## config.mk

```make
export PLATFORM = asap7
export DESIGN_NAME = idp_step_ctrl
export DESIGN_NICKNAME = d
export VERILOG_FILES = /design/src/rtl/idp_step_ctrl.sv
export SDC_FILE = /design/constraint.sdc
export NUM_CORES = 1
export LEC_CHECK = 0
export BUFFER_PORTS_ARGS = -buffer_cell BUFx2_ASAP7_75t_R
export CELL_PAD_IN_SITES_DETAIL_PLACEMENT = 1
export CELL_PAD_IN_SITES_GLOBAL_PLACEMENT = 1
export CORE_MARGIN = 1
export CORE_UTILIZATION = 45
export CORNER = BC
export DETAILED_ROUTE_END_ITERATION = 10
export GPL_ROUTABILITY_DRIVEN = 1
export GPL_TIMING_DRIVEN = 1
export PLACE_DENSITY_LB_ADDON = 0.1
export SYNTH_ARGS = -nofsm -noshare
export SYNTH_HDL_FRONTEND = slang
export SYNTH_SLANG_ARGS = --single-unit
```

## constraint.sdc

```tcl
# times in ps, capacitances in fF
create_clock -name clock -period 240 [get_ports clock]
set_clock_uncertainty 20 [all_clocks]
set_input_delay 12 -clock clock [delete_from_list [all_inputs] [get_ports clock]]
set_output_delay 12 -clock clock [all_outputs]
set_load 2 [all_outputs]
```

## src/rtl/idp_step_ctrl.sv

```systemverilog
// idp_step_ctrl: turns each debounced step press (or auto-run timer tick) into one W_En strobe
//
// Ports:
//   clock    - system clock
//   reset    - asynchronous active-low reset
//   step_in  - weStep from the switch filter, asynchronous, level-held while pressed
//   run      - 1 = auto-run from internal timer, 0 = manual single step
//   instr_in - instruction word from board switches
//   W_En     - IDP write strobe, one clock wide per step
//   instr_q  - instruction latched for the current/last step
//   step_cnt - W_En pulses issued since reset (wraps)
//   busy     - controller is mid-step
//   hist_sel - history index, 0 = most recent
//   hist_out - selected history entry
//
// Optional feature: define STEP_HIST_EN for a 4-entry history of written instructions;
// without it hist_out is tied to 0.
module idp_step_ctrl #(
  parameter int IW      = 16,
  parameter int CNT_W   = 8,
  parameter int RUN_DIV = 50000000
) (
  input  logic             clock,
  input  logic             reset,
  input  logic             step_in,
  input  logic             run,
  input  logic [IW-1:0]    instr_in,
  output logic             W_En,
  output logic [IW-1:0]    instr_q,
  output logic [CNT_W-1:0] step_cnt,
  output logic             busy,
  input  logic [1:0]       hist_sel,
  output logic [IW-1:0]    hist_out
);
  localparam int TW = $clog2(RUN_DIV);
  typedef enum logic [1:0] {IDLE, CAPTURE, WRITE, RELEASE} state_t;
  state_t            state_q, state_d;
  logic              s1_q, s2_q, s3_q;
  logic [TW-1:0]     tmr_q, tmr_d;
  logic [IW-1:0]     instr_d;
  logic [CNT_W-1:0]  cnt_q, cnt_d;
  logic              w_en_q, busy_q;
  logic              tick, trig;
  assign tick = run && (tmr_q == TW'(RUN_DIV - 1));
  // In auto-run the button edge is ignored entirely, so stale edges never fire.
  assign trig = run ? tick : (s2_q & ~s3_q);
  always_comb begin
    tmr_d   = (!run || tick) ? '0 : tmr_q + TW'(1);
    state_d = state_q == IDLE    ? (trig ? CAPTURE : IDLE) :
              state_q == CAPTURE ? WRITE :
              state_q == WRITE   ? RELEASE :
              (run || !s2_q)     ? IDLE : RELEASE;
    instr_d = state_q == CAPTURE ? instr_in : instr_q;
    cnt_d   = state_q == WRITE ? cnt_q + CNT_W'(1) : cnt_q;
  end
  // Outputs are registered from the next state so they line up with state_q.
  always_ff @(posedge clock or negedge reset) begin
    if (!reset) begin
      s1_q    <= 1'b0;
      s2_q    <= 1'b0;
      s3_q    <= 1'b0;
      tmr_q   <= '0;
      state_q <= IDLE;
      instr_q <= '0;
      cnt_q   <= '0;
      w_en_q  <= 1'b0;
      busy_q  <= 1'b0;
    end else begin
      s1_q    <= step_in;
      s2_q    <= s1_q;
      s3_q    <= s2_q;
      tmr_q   <= tmr_d;
      state_q <= state_d;
      instr_q <= instr_d;
      cnt_q   <= cnt_d;
      w_en_q  <= state_d == WRITE;
      busy_q  <= state_d != IDLE;
    end
  end
  assign W_En     = w_en_q;
  assign busy     = busy_q;
  assign step_cnt = cnt_q;
`ifdef STEP_HIST_EN
  logic [IW-1:0] hist_q [4];
  logic [IW-1:0] hist_d [4];
  always_comb begin
    hist_d = hist_q;
    if (state_q == WRITE) begin
      hist_d[0] = instr_q;
      for (int i = 1; i < 4; i++) hist_d[i] = hist_q[i-1];
    end
  end
  always_ff @(posedge clock or negedge reset) begin
    if (!reset) hist_q <= '{default: '0};
    else hist_q <= hist_d;
  end
  assign hist_out = hist_q[hist_sel];
`else
  logic unused_hist_sel;
  assign unused_hist_sel = ^hist_sel;
  assign hist_out = '0;
`endif
endmodule

```

Yosys cells after proc, flatten, opt, wreduce, memory -nomap -nowiden
Cells that the tools add are included.
{"block": "classes", "bitwise_logic": 2, "n_mux": 7, "n_addsub": 2, "n_eq_ne": 4, "reduce_logical": 7}
{"operator": "26-bit by 1-bit adder with 26-bit output, second input constant", "count": 1}
{"operator": "26-bit equality test, second input constant", "count": 1}
{"operator": "26-bit two-way mux", "count": 1}
{"operator": "8-bit by 1-bit adder with 8-bit output, second input constant", "count": 1}
{"operator": "2-bit two-way mux", "count": 4}
{"operator": "2-bit equality test, second input constant", "count": 2}
{"operator": "2-bit by 1-bit equality test with 1-bit output, second input constant", "count": 1}
{"operator": "1-bit zero test", "count": 2}
{"operator": "2-bit zero test", "count": 1}
{"operator": "1-bit logical OR", "count": 2}
{"operator": "1-bit two-way mux", "count": 2}
{"operator": "2-bit nonzero test", "count": 1}
{"operator": "1-bit bitwise AND", "count": 1}
{"operator": "1-bit logical AND", "count": 1}
{"operator": "1-bit NOT", "count": 1}
{"block": "totals", "output_inout_bits": 42, "in_bits": 22, "register_bits": 57}

Logic depth before layout (Yosys ltp)
Gate-level depths: netlist of the first run.
{"block": "depth", "depth_word": 7, "depth_mapped": 6, "depth_no_buf": 4}

Least setup slack after synthesis of the first run
OpenSTA, ideal clock, no wires.
{"block": "synth_timing", "path_kind": "reg2reg", "from": "register tmr_q[0]", "to": "register tmr_q[19]", "arrival_time_ps": 194.4, "setup_ps": 15.6, "path_stages_with_launch": 6, "path_slack_ps": 9.9, "path_cell_list": "DFFASRHQNx1 OR5x2 OR4x2 BUFx6f OR4x1 AOI211x1"}
{"block": "synth_between", "elab_chain_cells": 4, "elab_cells_between_ends": 5, "classes_between": "add/sub: 1; eq/ne: 1; mux: 1; reduce/logical: 2"}
{"element": "start, declared", "line": "39", "source": "logic [TW-1:0] tmr_q, tmr_d;"}
{"element": "start signal, assigned", "line": "72", "source": "tmr_q <= tmr_d;"}
{"element": "branches (longest 3 deep; another with 26-bit by 1-bit adder with 26-bit output)"}
{"element": "26-bit two-way mux *", "line": "48", "source": "tmr_d = (!run || tick) ? '0 : tmr_q + TW'(1);"}
{"element": "net tmr_d[19]", "line": "39"}
Mark *: on every way through the listed nets, which the timed path passes.
A chain may end at the register's enable or synchronous reset.

Worst setup path after layout of the first run
{"block": "layout_timing", "from": "register tmr_q[3]", "to": "register tmr_q[23]"}
Same word-level chain as after synthesis.

==> key figures, run 1 <==
Status
  – Status: complete, no violations

Pwr
  – P_sw: 444.8 uW
  – Pwr dens: 22370 nW/um^2
  – Sequential share of power: 35.3%
  – Combinational power share: 40.5%
  – Clock power frac: 24.2%
  – P_leak: 27.27 nW
  – Peak supply drop: 8.575 mV
  – Cell internal pwr: 858.8 uW
  – Sw Share: 34.12%

STA
  – Final setup viols: 0
  – Worst Tran Pin Value: 113.1 ps
  – Final min period: 226.2 ps
  – Max-Slew Margin vs Limit: 64.66%
  – Setup_tns: 0 ps
  – Max Slew Vio Count: 0
  – Max Freq: 4422 MHz
  – Final Hold Viols: 0
  – Tcrit/Tclk final: 94.23%
  – Unrepaired setup endpoints after global routing: false

Die
  – DIE AREA: 138.9 um^2
  – IO Pins: 64
  – Die width: 11.79 um
  – Rows: 35
  – Core Area: 91.85 um^2
  – Die Ht: 11.79 um
  – Initial Util: 46.92%

Layout
  – Antenna cells: 0
  – Share of layout cells above drive strength 1: 41.54%
  – Net count, final: 497
  – Area Overhead vs Synth: 35.22%
  – Post-Layout Cell Count: 549

Yosys
  – Count of warnings emitted by yosys: 1
  – Most frequent cell after synthesis: DFFASRHQNx1
  – Netlist cell types: 34
  – FF+latch count, synth: 57
  – Synth top area share: 50.14%
  – Top post-synthesis cells by count: DFFASRHQNx1 (57), INVx1 (36), BUFx2 (28)
  – Synth area leader: DFFASRHQNx1
  – FFs w/ async S/R, synth: 100.0%
  – Cells after Synth: 284
  – Syn Area/Cell: 0.1518 um^2
  – Top cells by area, synth: DFFASRHQNx1 (50%), NOR2x1 (5.1%), BUFx2 (4.7%), AO21x1 (3.9%), INVx1 (3.7%)
  – Post-Syn Area: 43.10 um^2
  – Prevailing post-synth register cell: DFFASRHQNx1
  – Sequential area share after synthesis: 50.14%

Drt
  – Final WL: 1.021 mm
  – Vias per inst: 6.055
  – TritonRoute pass-1 iters: 3
  – Routed vias: 3324
  – 1st-iter DRT viols: 68
  – Remaining DRCs: 0
  – Wire per inst: 1.860 um
  – Antenna-violating nets left: 0

Setup path
  – Startpoint types: flip-flop
  – R2R depth: 6
  – R2R setup slack: 14 ps
  – CP max stage delay: 50 ps
  – Critical Path Stages: 6
  – Worst R2R Start: tmr_q[3]$_DFF_PN0_
  – Most frequent CP cell: BUFx3
  – CP startpoint: tmr_q[3]$_DFF_PN0_
  – Setup crit end: tmr_q[23]$_DFF_PN0_
  – CP required: 252 ps
  – Buffers & Inverters on Critical Path: 2
  – CP Capture Type: flip-flop
  – Max FO, Critical Path: 13
  – Worst R2R End: tmr_q[23]$_DFF_PN0_
  – Worst path slowest cell: DFFASRHQNx1
  – Critical path arrival: 238 ps
  – CP Class: reg -> reg
  – CP top delay family: simple AND/OR/NAND/NOR gates
  – Crit path cell chain: OR5x2 > BUFx3 > OR3x1 > BUFx3 > OAI21x1 > AND4x1

Placed design
  – Hpwl dp: 594.6 um
  – Placed Cells: 457
  – Buffers on Ports: 45
  – Routability cong.: 0.5113

Clock network
  – CTS Buf Count: 9
  – Clk buf depth: 2
  – Clock sinks: 57
  – Root Driver: BUFx2
  – CTS H-Tree Depth: 3
  – CTS tree: built
  – Reg clk slew, reported paths: 23 ps
  – Worst-Skew Late Latency: 45 ps

Global route
  – M4 Usage GRT: 2.762%
  – Grt total ovfl: 0
  – Vias in the first global route: 3337
  – First-pass GRT wire length: 1.629 mm
  – Gr busiest metal: M3
  – Gr usage total: 9.280%
  – M2 Track Usage GR: 18.82%
  – M3 GRT Util: 20.79%
  – Pin count of the biggest net entering global routing: 36

Run
  – Total of max-cap violations: 0

Worst hold path
  – HP Class: in -> async
[metrics by stage]
stage	worst slack [ps]	hold WS (ps)	area (um^2)	power (mW)	utilization, %
floorplan	9.931	-24.90	46.20	0.7768	-
global placement	21.92	-6.288	50.83	0.8901	55.33
detailed placement	18.89	-6.152	50.83	0.8981	55.33
CTS	16.91	0.2862	58.20	1.292	63.37
global route	9.927	3.718	58.28	1.348	63.44
finish	13.84	3.893	58.28	1.304	63.44
[power groups by stage]
| stage | logic [mW] | registers, mW | clock network [mW] |
|---|---|---|---|
| 6_report | 0.528 | 0.460 | 0.315 |
| 5_1_grt | 0.554 | 0.466 | 0.328 |
| 4_1_cts | 0.518 | 0.458 | 0.315 |
| 3_5_place_dp | 0.431 | 0.467 | 0 |
| 3_3_place_gp | 0.426 | 0.464 | 0 |
| 2_1_floorplan | 0.318 | 0.459 | 0 |
[placed cells by master (no fill, tap or decap), types with 9 or more instances in the layout]
| master | instances |
|---|---|
| NOR2x1 | 25 |
| TIEHIx1 | 57 |
| INVx1 | 36 |
| XNOR2x2 | 9 |
| BUFx3 | 16 |
| DFFASRHQNx1 | 57 |
| OR3x1 | 15 |
| AO21x1 | 19 |
| BUFx2 | 132 |
| TIELOx1 | 16 |
| AND4x1 | 11 |
[state kept, by name, indices dropped and copies added, names as in the netlist]
signal	cells
W_En	1
busy	1
instr_q	16
s1_q	1
s2_q	1
s3_q	1
state_q	2
step_cnt	8
tmr_q	26
[final cells by class]
| type | count | area, um^2 |
|---|---|---|
| clock buffers | 15 | 1.837 |
| fillers | 737 | 33.58 |
| inverters | 36 | 1.575 |
| multi-input cells | 158 | 17.44 |
| flip-flops and latches | 57 | 21.61 |
| well taps | 70 | 2.041 |
| tie cells | 73 | 3.193 |
| repair buffers | 140 | 10.59 |
[tightest hold or removal path: cells and delay by family]
kind                   cells  cell delay [ps]
buffers and inverters      6               80
[what timing repair did]
item,CTS,global route
hold buffers,76,1
gates resized for setup,0,0
endpoints found under the hold margin,70,2
setup buffers,0,0
[logic make-up (layout without fill, tap and decap cells)]
kind of cell              Yosys count  after routing  share of synthesized area, %
and+or+nand+nor                   105            105                         24.49
buffers and inverters              67            191                         9.202
DFF                                57             57                         50.14
AOI/OAI and AO/OA                  43             43                         12.25
xor gates and xnor gates           10             10                         3.721
other                               2             73                        0.2030
[metal layers]
layer / up-vias / wire (um)
M1: 1248 / -
M2: 1847 / 346
M3: 182 / 547
M4: 47 / 83
M5: 0 / 44
M6: 0 / 0
M7: - / 0
[worst min-delay path by stage]
| stage | start | endpoint | slack [ps] | depth (start not counted) |
|---|---|---|---|---|
| CTS | run | state_q[0]$_DFF_PN0_ | 0.3 | 5 |
| global placement | step_in | s1_q$_DFF_PN0_ | -6 | 1 |
| global route | reset | instr_q[9]$_DFFE_PN0P_ | 4 | 6 |
| floorplan | reset | W_En$_DFF_PN0_ | -25 | 0 |
| detailed placement | step_in | s1_q$_DFF_PN0_ | -6 | 1 |
| finish | reset | instr_q[13]$_DFFE_PN0P_ | 4 | 6 |
Power figures use the tool's default switching activity.
==> inputs of run 2 (changes only) <==
--- a/config.mk
+++ b/config.mk
@@ -5,6 +5,7 @@
 export SDC_FILE = /design/constraint.sdc
 export NUM_CORES = 1
 export LEC_CHECK = 0
+export ABC_AREA = 1
 export BUFFER_PORTS_ARGS = -buffer_cell BUFx2_ASAP7_75t_R
 export CELL_PAD_IN_SITES_DETAIL_PLACEMENT = 1
 export CELL_PAD_IN_SITES_GLOBAL_PLACEMENT = 1
==> key figures, run 2 <==
Setup path
  – Crit path cell chain: NOR2x1 > NAND2x1 > NOR2x2 > NAND3x2 > NOR2x1 > NAND2x1 > INVx1 > NOR2x1 (was OR5x2 > BUFx3 > OR3x1 > BUFx3 > OAI21x1 > AND4x1)
  – CP Capture Type: flip-flop (unchanged)
  – Critical path arrival: 231 ps (was 238 ps)
  – Startpoint types: flip-flop (unchanged)
  – CP Class: reg -> reg (unchanged)
  – CP max stage delay: 52 ps (was 50 ps)
  – Worst path slowest cell: DFFASRHQNx1 (unchanged)
  – CP required: 250 ps (was 252 ps)
  – Max FO, Critical Path: 6 (was 13)
  – Most frequent CP cell: NOR2x1 (was BUFx3)

STA
  – Max-Slew Margin vs Limit: 55.14% (was 64.66%)
  – Max Slew Vio Count: 0 (unchanged)
  – Worst Tran Pin Value: 143.5 ps (was 113.1 ps)
  – Setup WS post-layout: 19.56 ps (was 13.84 ps)
  – Tcrit/Tclk final: 91.85% (was 94.23%)
  – WHS: -4.610 ps (was 3.893 ps)
  – Unrepaired setup endpoints after global routing: false (unchanged)
  – Final min period: 220.4 ps (was 226.2 ps)
  – Final Hold Viols: 5 (was 0)
  – Final setup viols: 0 (unchanged)
  – Max Freq: 4536 MHz (was 4422 MHz)
  – Setup_tns: 0 ps (unchanged)

Yosys
  – Xor/xnor cell area share of the yosys netlist: 4.727% (was 3.721%)
  – Post-Syn Area: 44.11 um^2 (was 43.10 um^2)
  – Synth top area share: 48.99% (was 50.14%)
  – Top post-synthesis cells by count: DFFASRHQNx1 (57), NOR2x1 (52), INVx1 (51) (was DFFASRHQNx1 (57), INVx1 (36), BUFx2 (28))
  – FFs w/ async S/R, synth: 100.0% (unchanged)
  – Netlist cell types: 25 (was 34)
  – Area share of and/or/nand/nor cells after synthesis: 28.56% (was 24.49%)
  – Post-synthesis adder-cell area fraction: 0% (unchanged)
  – Syn Area/Cell: 0.1405 um^2 (was 0.1518 um^2)
  – Most frequent cell after synthesis: DFFASRHQNx1 (unchanged)
  – Prevailing post-synth register cell: DFFASRHQNx1 (unchanged)
  – Sequential area share after synthesis: 48.99% (was 50.14%)
  – Cells after Synth: 314 (was 284)
  – Post-synthesis compound-gate area fraction: 8.529% (was 12.25%)
  – Count of warnings emitted by yosys: 1 (unchanged)
  – Top cells by area, synth: DFFASRHQNx1 (49%), NOR2x1 (10%), NAND2x1 (7.3%), INVx1 (5.1%), XOR2x2 (3.6%) (was DFFASRHQNx1 (50%), NOR2x1 (5.1%), BUFx2 (4.7%), AO21x1 (3.9%), INVx1 (3.7%))
  – FF+latch count, synth: 57 (unchanged)
  – Synth area leader: DFFASRHQNx1 (unchanged)
  – Largest family of logic cells by synthesized area: simple AND/OR/NAND/NOR gates (unchanged)

Clock network
  – Root Driver: BUFx2 (unchanged)
  – Clock sinks: 57 (unchanged)
  – CTS H-Tree Depth: 3 (unchanged)
  – Post-CTS Resized: 0 (unchanged)
  – Setup bufs post-CTS: 0 (unchanged)
  – Reg clk slew, reported paths: 23 ps (about the same)
  – CTS Buf Count: 9 (unchanged)
  – Clk buf depth: 2 (unchanged)
  – CTS tree: built (unchanged)
  – CTS Hold Buffers Added: 73 (was 76)
  – Worst-Skew Late Latency: 44 ps (was 45 ps)

Die
  – Initial Util: 46.17% (was 46.92%)
  – IO Pins: 64 (unchanged)
  – Die width: 11.90 um (was 11.79 um)
  – Die Ht: 11.90 um (was 11.79 um)
  – DIE AREA: 141.6 um^2 (was 138.9 um^2)
  – Core Area: 95.53 um^2 (was 91.85 um^2)
  – Rows: 36 (was 35)

Global route
  – Pin count of the biggest net entering global routing: 58 (was 36)
  – Gr usage total: 9.042% (was 9.280%)
  – Vias in the first global route: 3397 (was 3337)
  – Grt total ovfl: 0 (unchanged)
  – First-pass GRT wire length: 1.610 mm (was 1.629 mm)

Placed design
  – Routability cong.: 0.4906 (was 0.5113)
  – Worst slack, placed: 20.63 ps (was 18.89 ps)
  – Placed Cells: 489 (was 457)
  – Buffers on Ports: 45 (unchanged)
  – Hpwl dp: 567.9 um (was 594.6 um)

Layout
  – Area Overhead vs Synth: 32.73% (was 35.22%)
  – Fillers: 760 (was 737)
  – Utilization after layout: 61.28% (was 63.44%)
  – Net count, final: 523 (was 497)
  – Max reg flops: 26 (unchanged)
  – Post-Layout Cell Count: 578 (was 549)
  – Reg with most FFs: tmr_q (unchanged)
  – Most frequent cells in the layout: BUFx2 (130), DFFASRHQNx1 (57), TIEHIx1 (57) (was BUFx2 (132), DFFASRHQNx1 (57), TIEHIx1 (57))
  – Antenna cells: 0 (unchanged)
  – Share of layout cells above drive strength 1: 34.58% (was 41.54%)
  – Commonest non-fill, non-tap cell in the layout: BUFx2 (unchanged)

Pwr
  – Pwr dens: 20980 nW/um^2 (was 22370 nW/um^2)
  – Peak supply drop: 7.530 mV (was 8.575 mV)
  – P_leak: 25.75 nW (was 27.27 nW)

Drt
  – Wire per inst: 1.683 um (was 1.860 um)
  – TritonRoute pass-1 iters: 4 (was 3)
  – Final WL: 973 um (was 1.021 mm)
  – Antenna-violating nets left: 0 (unchanged)
  – Vias per inst: 5.438 (was 6.055)
  – 1st-iter DRT viols: 42 (was 68)
  – Remaining DRCs: 0 (unchanged)
  – DR WL M4: 64 um (was 83 um)
  – Routed vias: 3143 (was 3324)
  – M2 WL: 317 um (was 346 um)
  – DR WL M3: 555 um (was 547 um)

Status
  – Status: finished with violations (was complete, no violations)
  – Violated checks: hold timing

Run
  – Total of max-cap violations: 0 (unchanged)

Worst hold path
  – HP Class: in -> async (unchanged)
==> run 2: cell types whose count changed in the layout (fill, tap and decap cells not counted), moves of 5 or more <==
| cell | before | now |
|---|---|---|
| NAND2x1 | 6 | 37 |
| NOR2x1 | 25 | 52 |
| INVx1 | 36 | 51 |
| OR3x1 | 15 | 0 |
| AND3x1 | 3 | 15 |
| AND4x1 | 11 | 0 |
| BUFx3 | 16 | 7 |
| XOR2x2 | 1 | 10 |
| OR2x2 | 8 | 0 |
| AOI211x1 | 6 | 0 |
| XNOR2x2 | 9 | 3 |
| AND2x2 | 5 | 10 |
| AOI21x1 | 0 | 5 |
==> run 2: metrics by stage <==
stage                     instance area (um^2)  total power, mW  hold slack, ps
after floorplan                          47.21           0.7509          -24.90
after global placement                   51.67           0.8590          -6.866
after detailed placement                 51.67           0.8671          -6.831
after CTS                                58.54            1.212           2.245
after global routing                     58.54            1.275          0.3414
final                                    58.54            1.228          -4.610
==> run 2: cells by family (layout without fill, tap and decap cells) <==
family,count (synthesis),in the layout
simple gates,132,132
buf+inv,73,194
flops,57,57
compound gates,37,37
xor+xnor,13,13
other cells,2,73
==> run 2: cell type report <==
class	instances	area [um^2]	area share [%]
clock inverter	1	0.08748	0.1494
clock buffer	15	1.458	2.491
sequential	57	21.61	36.91
tap	72	2.100	3.587
timing repair buffer	126	9.360	15.99
tie	73	3.193	5.455
inverter	52	2.289	3.910
multi-input combinational	182	18.44	31.51
==> run 2: report_power, final <==
part           internal, mW  total [mW]  switching (mW)  leakage (nW)
registers             0.380       0.448          0.0680          6.10
logic                 0.260       0.517           0.257          18.5
clock network         0.133       0.263           0.130          1.12
total                 0.773        1.23           0.456          25.7
==> run 2: critical path: cells and delay by family (launching register included) <==
kind | cells | cell delay [ps]
simple gates | 7 | 125
flops | 1 | 52
buf+inv | 1 | 9
==> run 2: routing by layer <==
metal / GRT usage, % / up-vias / share of wire (%)
M2: 16.93 / 1713 / 33
M5: 2.276 / 0 / 3.6
M1: - / 1242 / -
M7: 0 / - / 0
M4: 2.429 / 47 / 6.6
M3: 21.83 / 141 / 57
M6: 0 / 0 / 0
==> run 2: worst paths after layout <==
path	startpoint	to	slack [ps]	cells after the start
max	tmr_q[4]$_DFF_PN0_	tmr_q[21]$_DFF_PN0_	20	8
min	reset	instr_q[12]$_DFFE_PN0P_	-5	4
max reg2reg	tmr_q[4]$_DFF_PN0_	tmr_q[21]$_DFF_PN0_	20	8
min reg2reg	s1_q$_DFF_PN0_	s2_q$_DFF_PN0_	12	1
max in group asynchronous	reset	tmr_q[12]$_DFF_PN0_	160	4
min in group clock	step_in	s1_q$_DFF_PN0_	6	6
==> inputs of run 3 (changes only) <==
--- a/config.mk
+++ b/config.mk
@@ -9,7 +9,7 @@
 export BUFFER_PORTS_ARGS = -buffer_cell BUFx2_ASAP7_75t_R
 export CELL_PAD_IN_SITES_DETAIL_PLACEMENT = 1
 export CELL_PAD_IN_SITES_GLOBAL_PLACEMENT = 1
-export CORE_MARGIN = 1
+export CORE_MARGIN = 1.2
 export CORE_UTILIZATION = 45
 export CORNER = BC
 export DETAILED_ROUTE_END_ITERATION = 10
==> key figures, run 3 (synthesis results as in run 2) <==
Clock network
  – CTS Buf Count: 9 (unchanged)
  – Worst-Skew Late Latency: 45 ps (was 44 ps)
  – CTS tree: built (unchanged)
  – Clk buf depth: 2 (unchanged)
  – Clock sinks: 57 (unchanged)
  – Post-CTS Resized: 0 (unchanged)
  – CTS H-Tree Depth: 3 (unchanged)
  – Reg clk slew, reported paths: 21 ps (was 23 ps)
  – Root Driver: BUFx2 (unchanged)

Setup path
  – CP required: 252 ps (was 250 ps)
  – Critical path arrival: 237 ps (was 231 ps)
  – Max FO, Critical Path: 6 (unchanged)
  – Crit path cell chain: NOR2x2 > NAND2x2 > NOR2x2 > NAND2x1 > NOR2x1 > NAND2x1 > NAND2x1 > AOI21x1 (was NOR2x1 > NAND2x1 > NOR2x2 > NAND3x2 > NOR2x1 > NAND2x1 > INVx1 > NOR2x1)
  – Startpoint types: flip-flop (unchanged)
  – CP Capture Type: flip-flop (unchanged)
  – CP max stage delay: 55 ps (was 52 ps)
  – CP Class: reg -> reg (unchanged)
  – Most frequent CP cell: NAND2x1 (was NOR2x1)
  – Worst path slowest cell: DFFASRHQNx1 (unchanged)

Pwr
  – P_sw: 459.7 uW (was 455.6 uW)
  – Peak supply drop: 7.459 mV (was 7.530 mV)
  – Sequential share of power: 35.9% (was 36.5%)
  – Pwr dens: 21170 nW/um^2 (was 20980 nW/um^2)
  – P_leak: 26.15 nW (was 25.75 nW)
  – Cell internal pwr: 788.1 uW (was 772.6 uW)
  – Clock power frac: 22.2% (was 21.4%)
  – Combinational power share: 41.8% (was 42.1%)
  – Sw Share: 36.84% (was 37.09%)

Die
  – Rows: 36 (unchanged)
  – IO Pins: 64 (unchanged)
  – Core Area: 95.53 um^2 (unchanged)
  – DIE AREA: 151.3 um^2 (was 141.6 um^2)
  – Die width: 12.30 um (was 11.90 um)
  – Die Ht: 12.30 um (was 11.90 um)
  – Initial Util: 46.17% (unchanged)

Drt
  – Remaining DRCs: 0 (unchanged)
  – Wire per inst: 1.780 um (was 1.683 um)
  – TritonRoute pass-1 iters: 4 (unchanged)
  – Vias per inst: 5.637 (was 5.438)
  – Routed vias: 3275 (was 3143)
  – Final WL: 1.034 mm (was 973 um)
  – 1st-iter DRT viols: 88 (was 42)
  – Antenna-violating nets left: 0 (unchanged)

STA
  – Final setup viols: 0 (unchanged)
  – Unrepaired setup endpoints after global routing: false (unchanged)
  – Max Slew Vio Count: 0 (unchanged)
  – Final Hold Viols: 0 (was 5)
  – Worst Tran Pin Value: 103.0 ps (was 143.5 ps)
  – Max Freq: 4438 MHz (was 4536 MHz)
  – Final min period: 225.3 ps (was 220.4 ps)
  – Setup_tns: 0 ps (unchanged)
  – Tcrit/Tclk final: 93.89% (was 91.85%)
  – Max-Slew Margin vs Limit: 67.80% (was 55.14%)

Global route
  – M2 Track Usage GR: 16.54% (was 16.93%)
  – First-pass GRT wire length: 1.679 mm (was 1.610 mm)
  – Gr usage total: 8.768% (was 9.042%)
  – M3 GRT Util: 20.28% (was 21.83%)
  – Vias in the first global route: 3451 (was 3397)
  – Gr busiest metal: M3 (unchanged)
  – Pin count of the biggest net entering global routing: 35 (was 58)
  – M4 Usage GRT: 2.066% (was 2.429%)
  – Grt total ovfl: 0 (unchanged)

Layout
  – Max reg flops: 26 (unchanged)
  – Share of layout cells above drive strength 1: 34.97% (was 34.58%)
  – Area Overhead vs Synth: 33.65% (was 32.73%)
  – Reg with most FFs: tmr_q (unchanged)
  – Commonest non-fill, non-tap cell in the layout: BUFx2 (unchanged)
  – Antenna cells: 0 (unchanged)
  – Net count, final: 528 (was 523)
  – Finished Cell Area: 58.95 um^2 (was 58.54 um^2)
  – Most frequent cells in the layout: BUFx2 (130), DFFASRHQNx1 (57), TIEHIx1 (57) (unchanged)

Placed design
  – Routability cong.: 0.5071 (was 0.4906)
  – Hpwl dp: 601.5 um (was 567.9 um)
  – Buffers on Ports: 45 (unchanged)
  – Placed instance area: 51.85 um^2 (was 51.67 um^2)

Worst hold path
  – HP Class: in -> reg (was in -> async)

Run
  – Total of max-cap violations: 0 (unchanged)

Status
  – Status: complete, no violations (was finished with violations)
run 3: changes by cell type in the layout (fill, tap and decap cells not counted), sizes merged:
cell,previous run,this run
BUF,141,144
run 3: repair_timing:
| action | in CTS | in global routing |
|---|---|---|
| setup buffers | 0 | 0 |
| hold endpoints to repair | 56 | 0 |
| hold buffers | 76 | 0 |
| setup endpoints to repair | 0 | 0 |
run 3: layout make-up:
type / count / area [um^2]
clock inverter: 1 / 0.08748
tie: 73 / 3.193
sequential: 57 / 21.61
clock buffer: 13 / 1.473
fill: 757 / 36.58
tap: 72 / 2.100
inverter: 52 / 2.289
timing repair buffer: 131 / 9.754
multi-input combinational: 182 / 18.44
run 3: per-layer routing:
layer / vias to the layer above / wire length [um] / share of wire, %
M1: 1250 / - / -
M2: 1811 / 352 / 34
M3: 160 / 570 / 55
M4: 54 / 59 / 5.7
M5: 0 / 50 / 4.8
M6: 0 / 0 / 0
M7: - / 0 / 0
run 3: path summary, 6_finish.rpt:
| path | end | startpoint | slack (ps) | cells past startpoint |
|---|---|---|---|---|
| max in group asynchronous | tmr_q[6]$_DFF_PN0_ | reset | 166 | 5 |
| worst min-delay path | s1_q$_DFF_PN0_ | step_in | 4 | 6 |
| worst min register to register | s2_q$_DFF_PN0_ | s1_q$_DFF_PN0_ | 13 | 1 |
| worst max register to register | tmr_q[22]$_DFF_PN0_ | tmr_q[0]$_DFF_PN0_ | 15 | 8 |
| worst max-delay path | tmr_q[22]$_DFF_PN0_ | tmr_q[0]$_DFF_PN0_ | 15 | 8 |
| min in group asynchronous | instr_q[11]$_DFFE_PN0P_ | reset | 7 | 5 |
run 3: worst max-delay path: cells and delay by family, from the launching register on:
kind	cells	cell delay, ps
simple gates	7	125
flops	1	55
compound gates	1	10
run 3: stage by stage:
step	utilization (%)	setup WS (ps)	hold WS, ps	total power [mW]	std cells
6_report	61.71	14.67	4.427	1.248	581
5_1_grt	61.71	3.279	2.837	1.291	581
4_1_cts	61.71	12.30	3.990	1.228	581
3_5_place_dp	54.27	15.90	-6.322	0.8700	491
3_3_place_gp	54.27	18.47	-6.731	0.8632	491
2_1_floorplan	-	21.87	-24.90	0.7509	385
run 3: power groups by stage:
stage	sequential (mW)	combinational, mW	clock, mW
2_1_floorplan	0.446	0.305	0
6_report	0.448	0.522	0.278
3_3_place_gp	0.450	0.413	0
5_1_grt	0.454	0.547	0.291
4_1_cts	0.444	0.506	0.279
3_5_place_dp	0.452	0.418	0
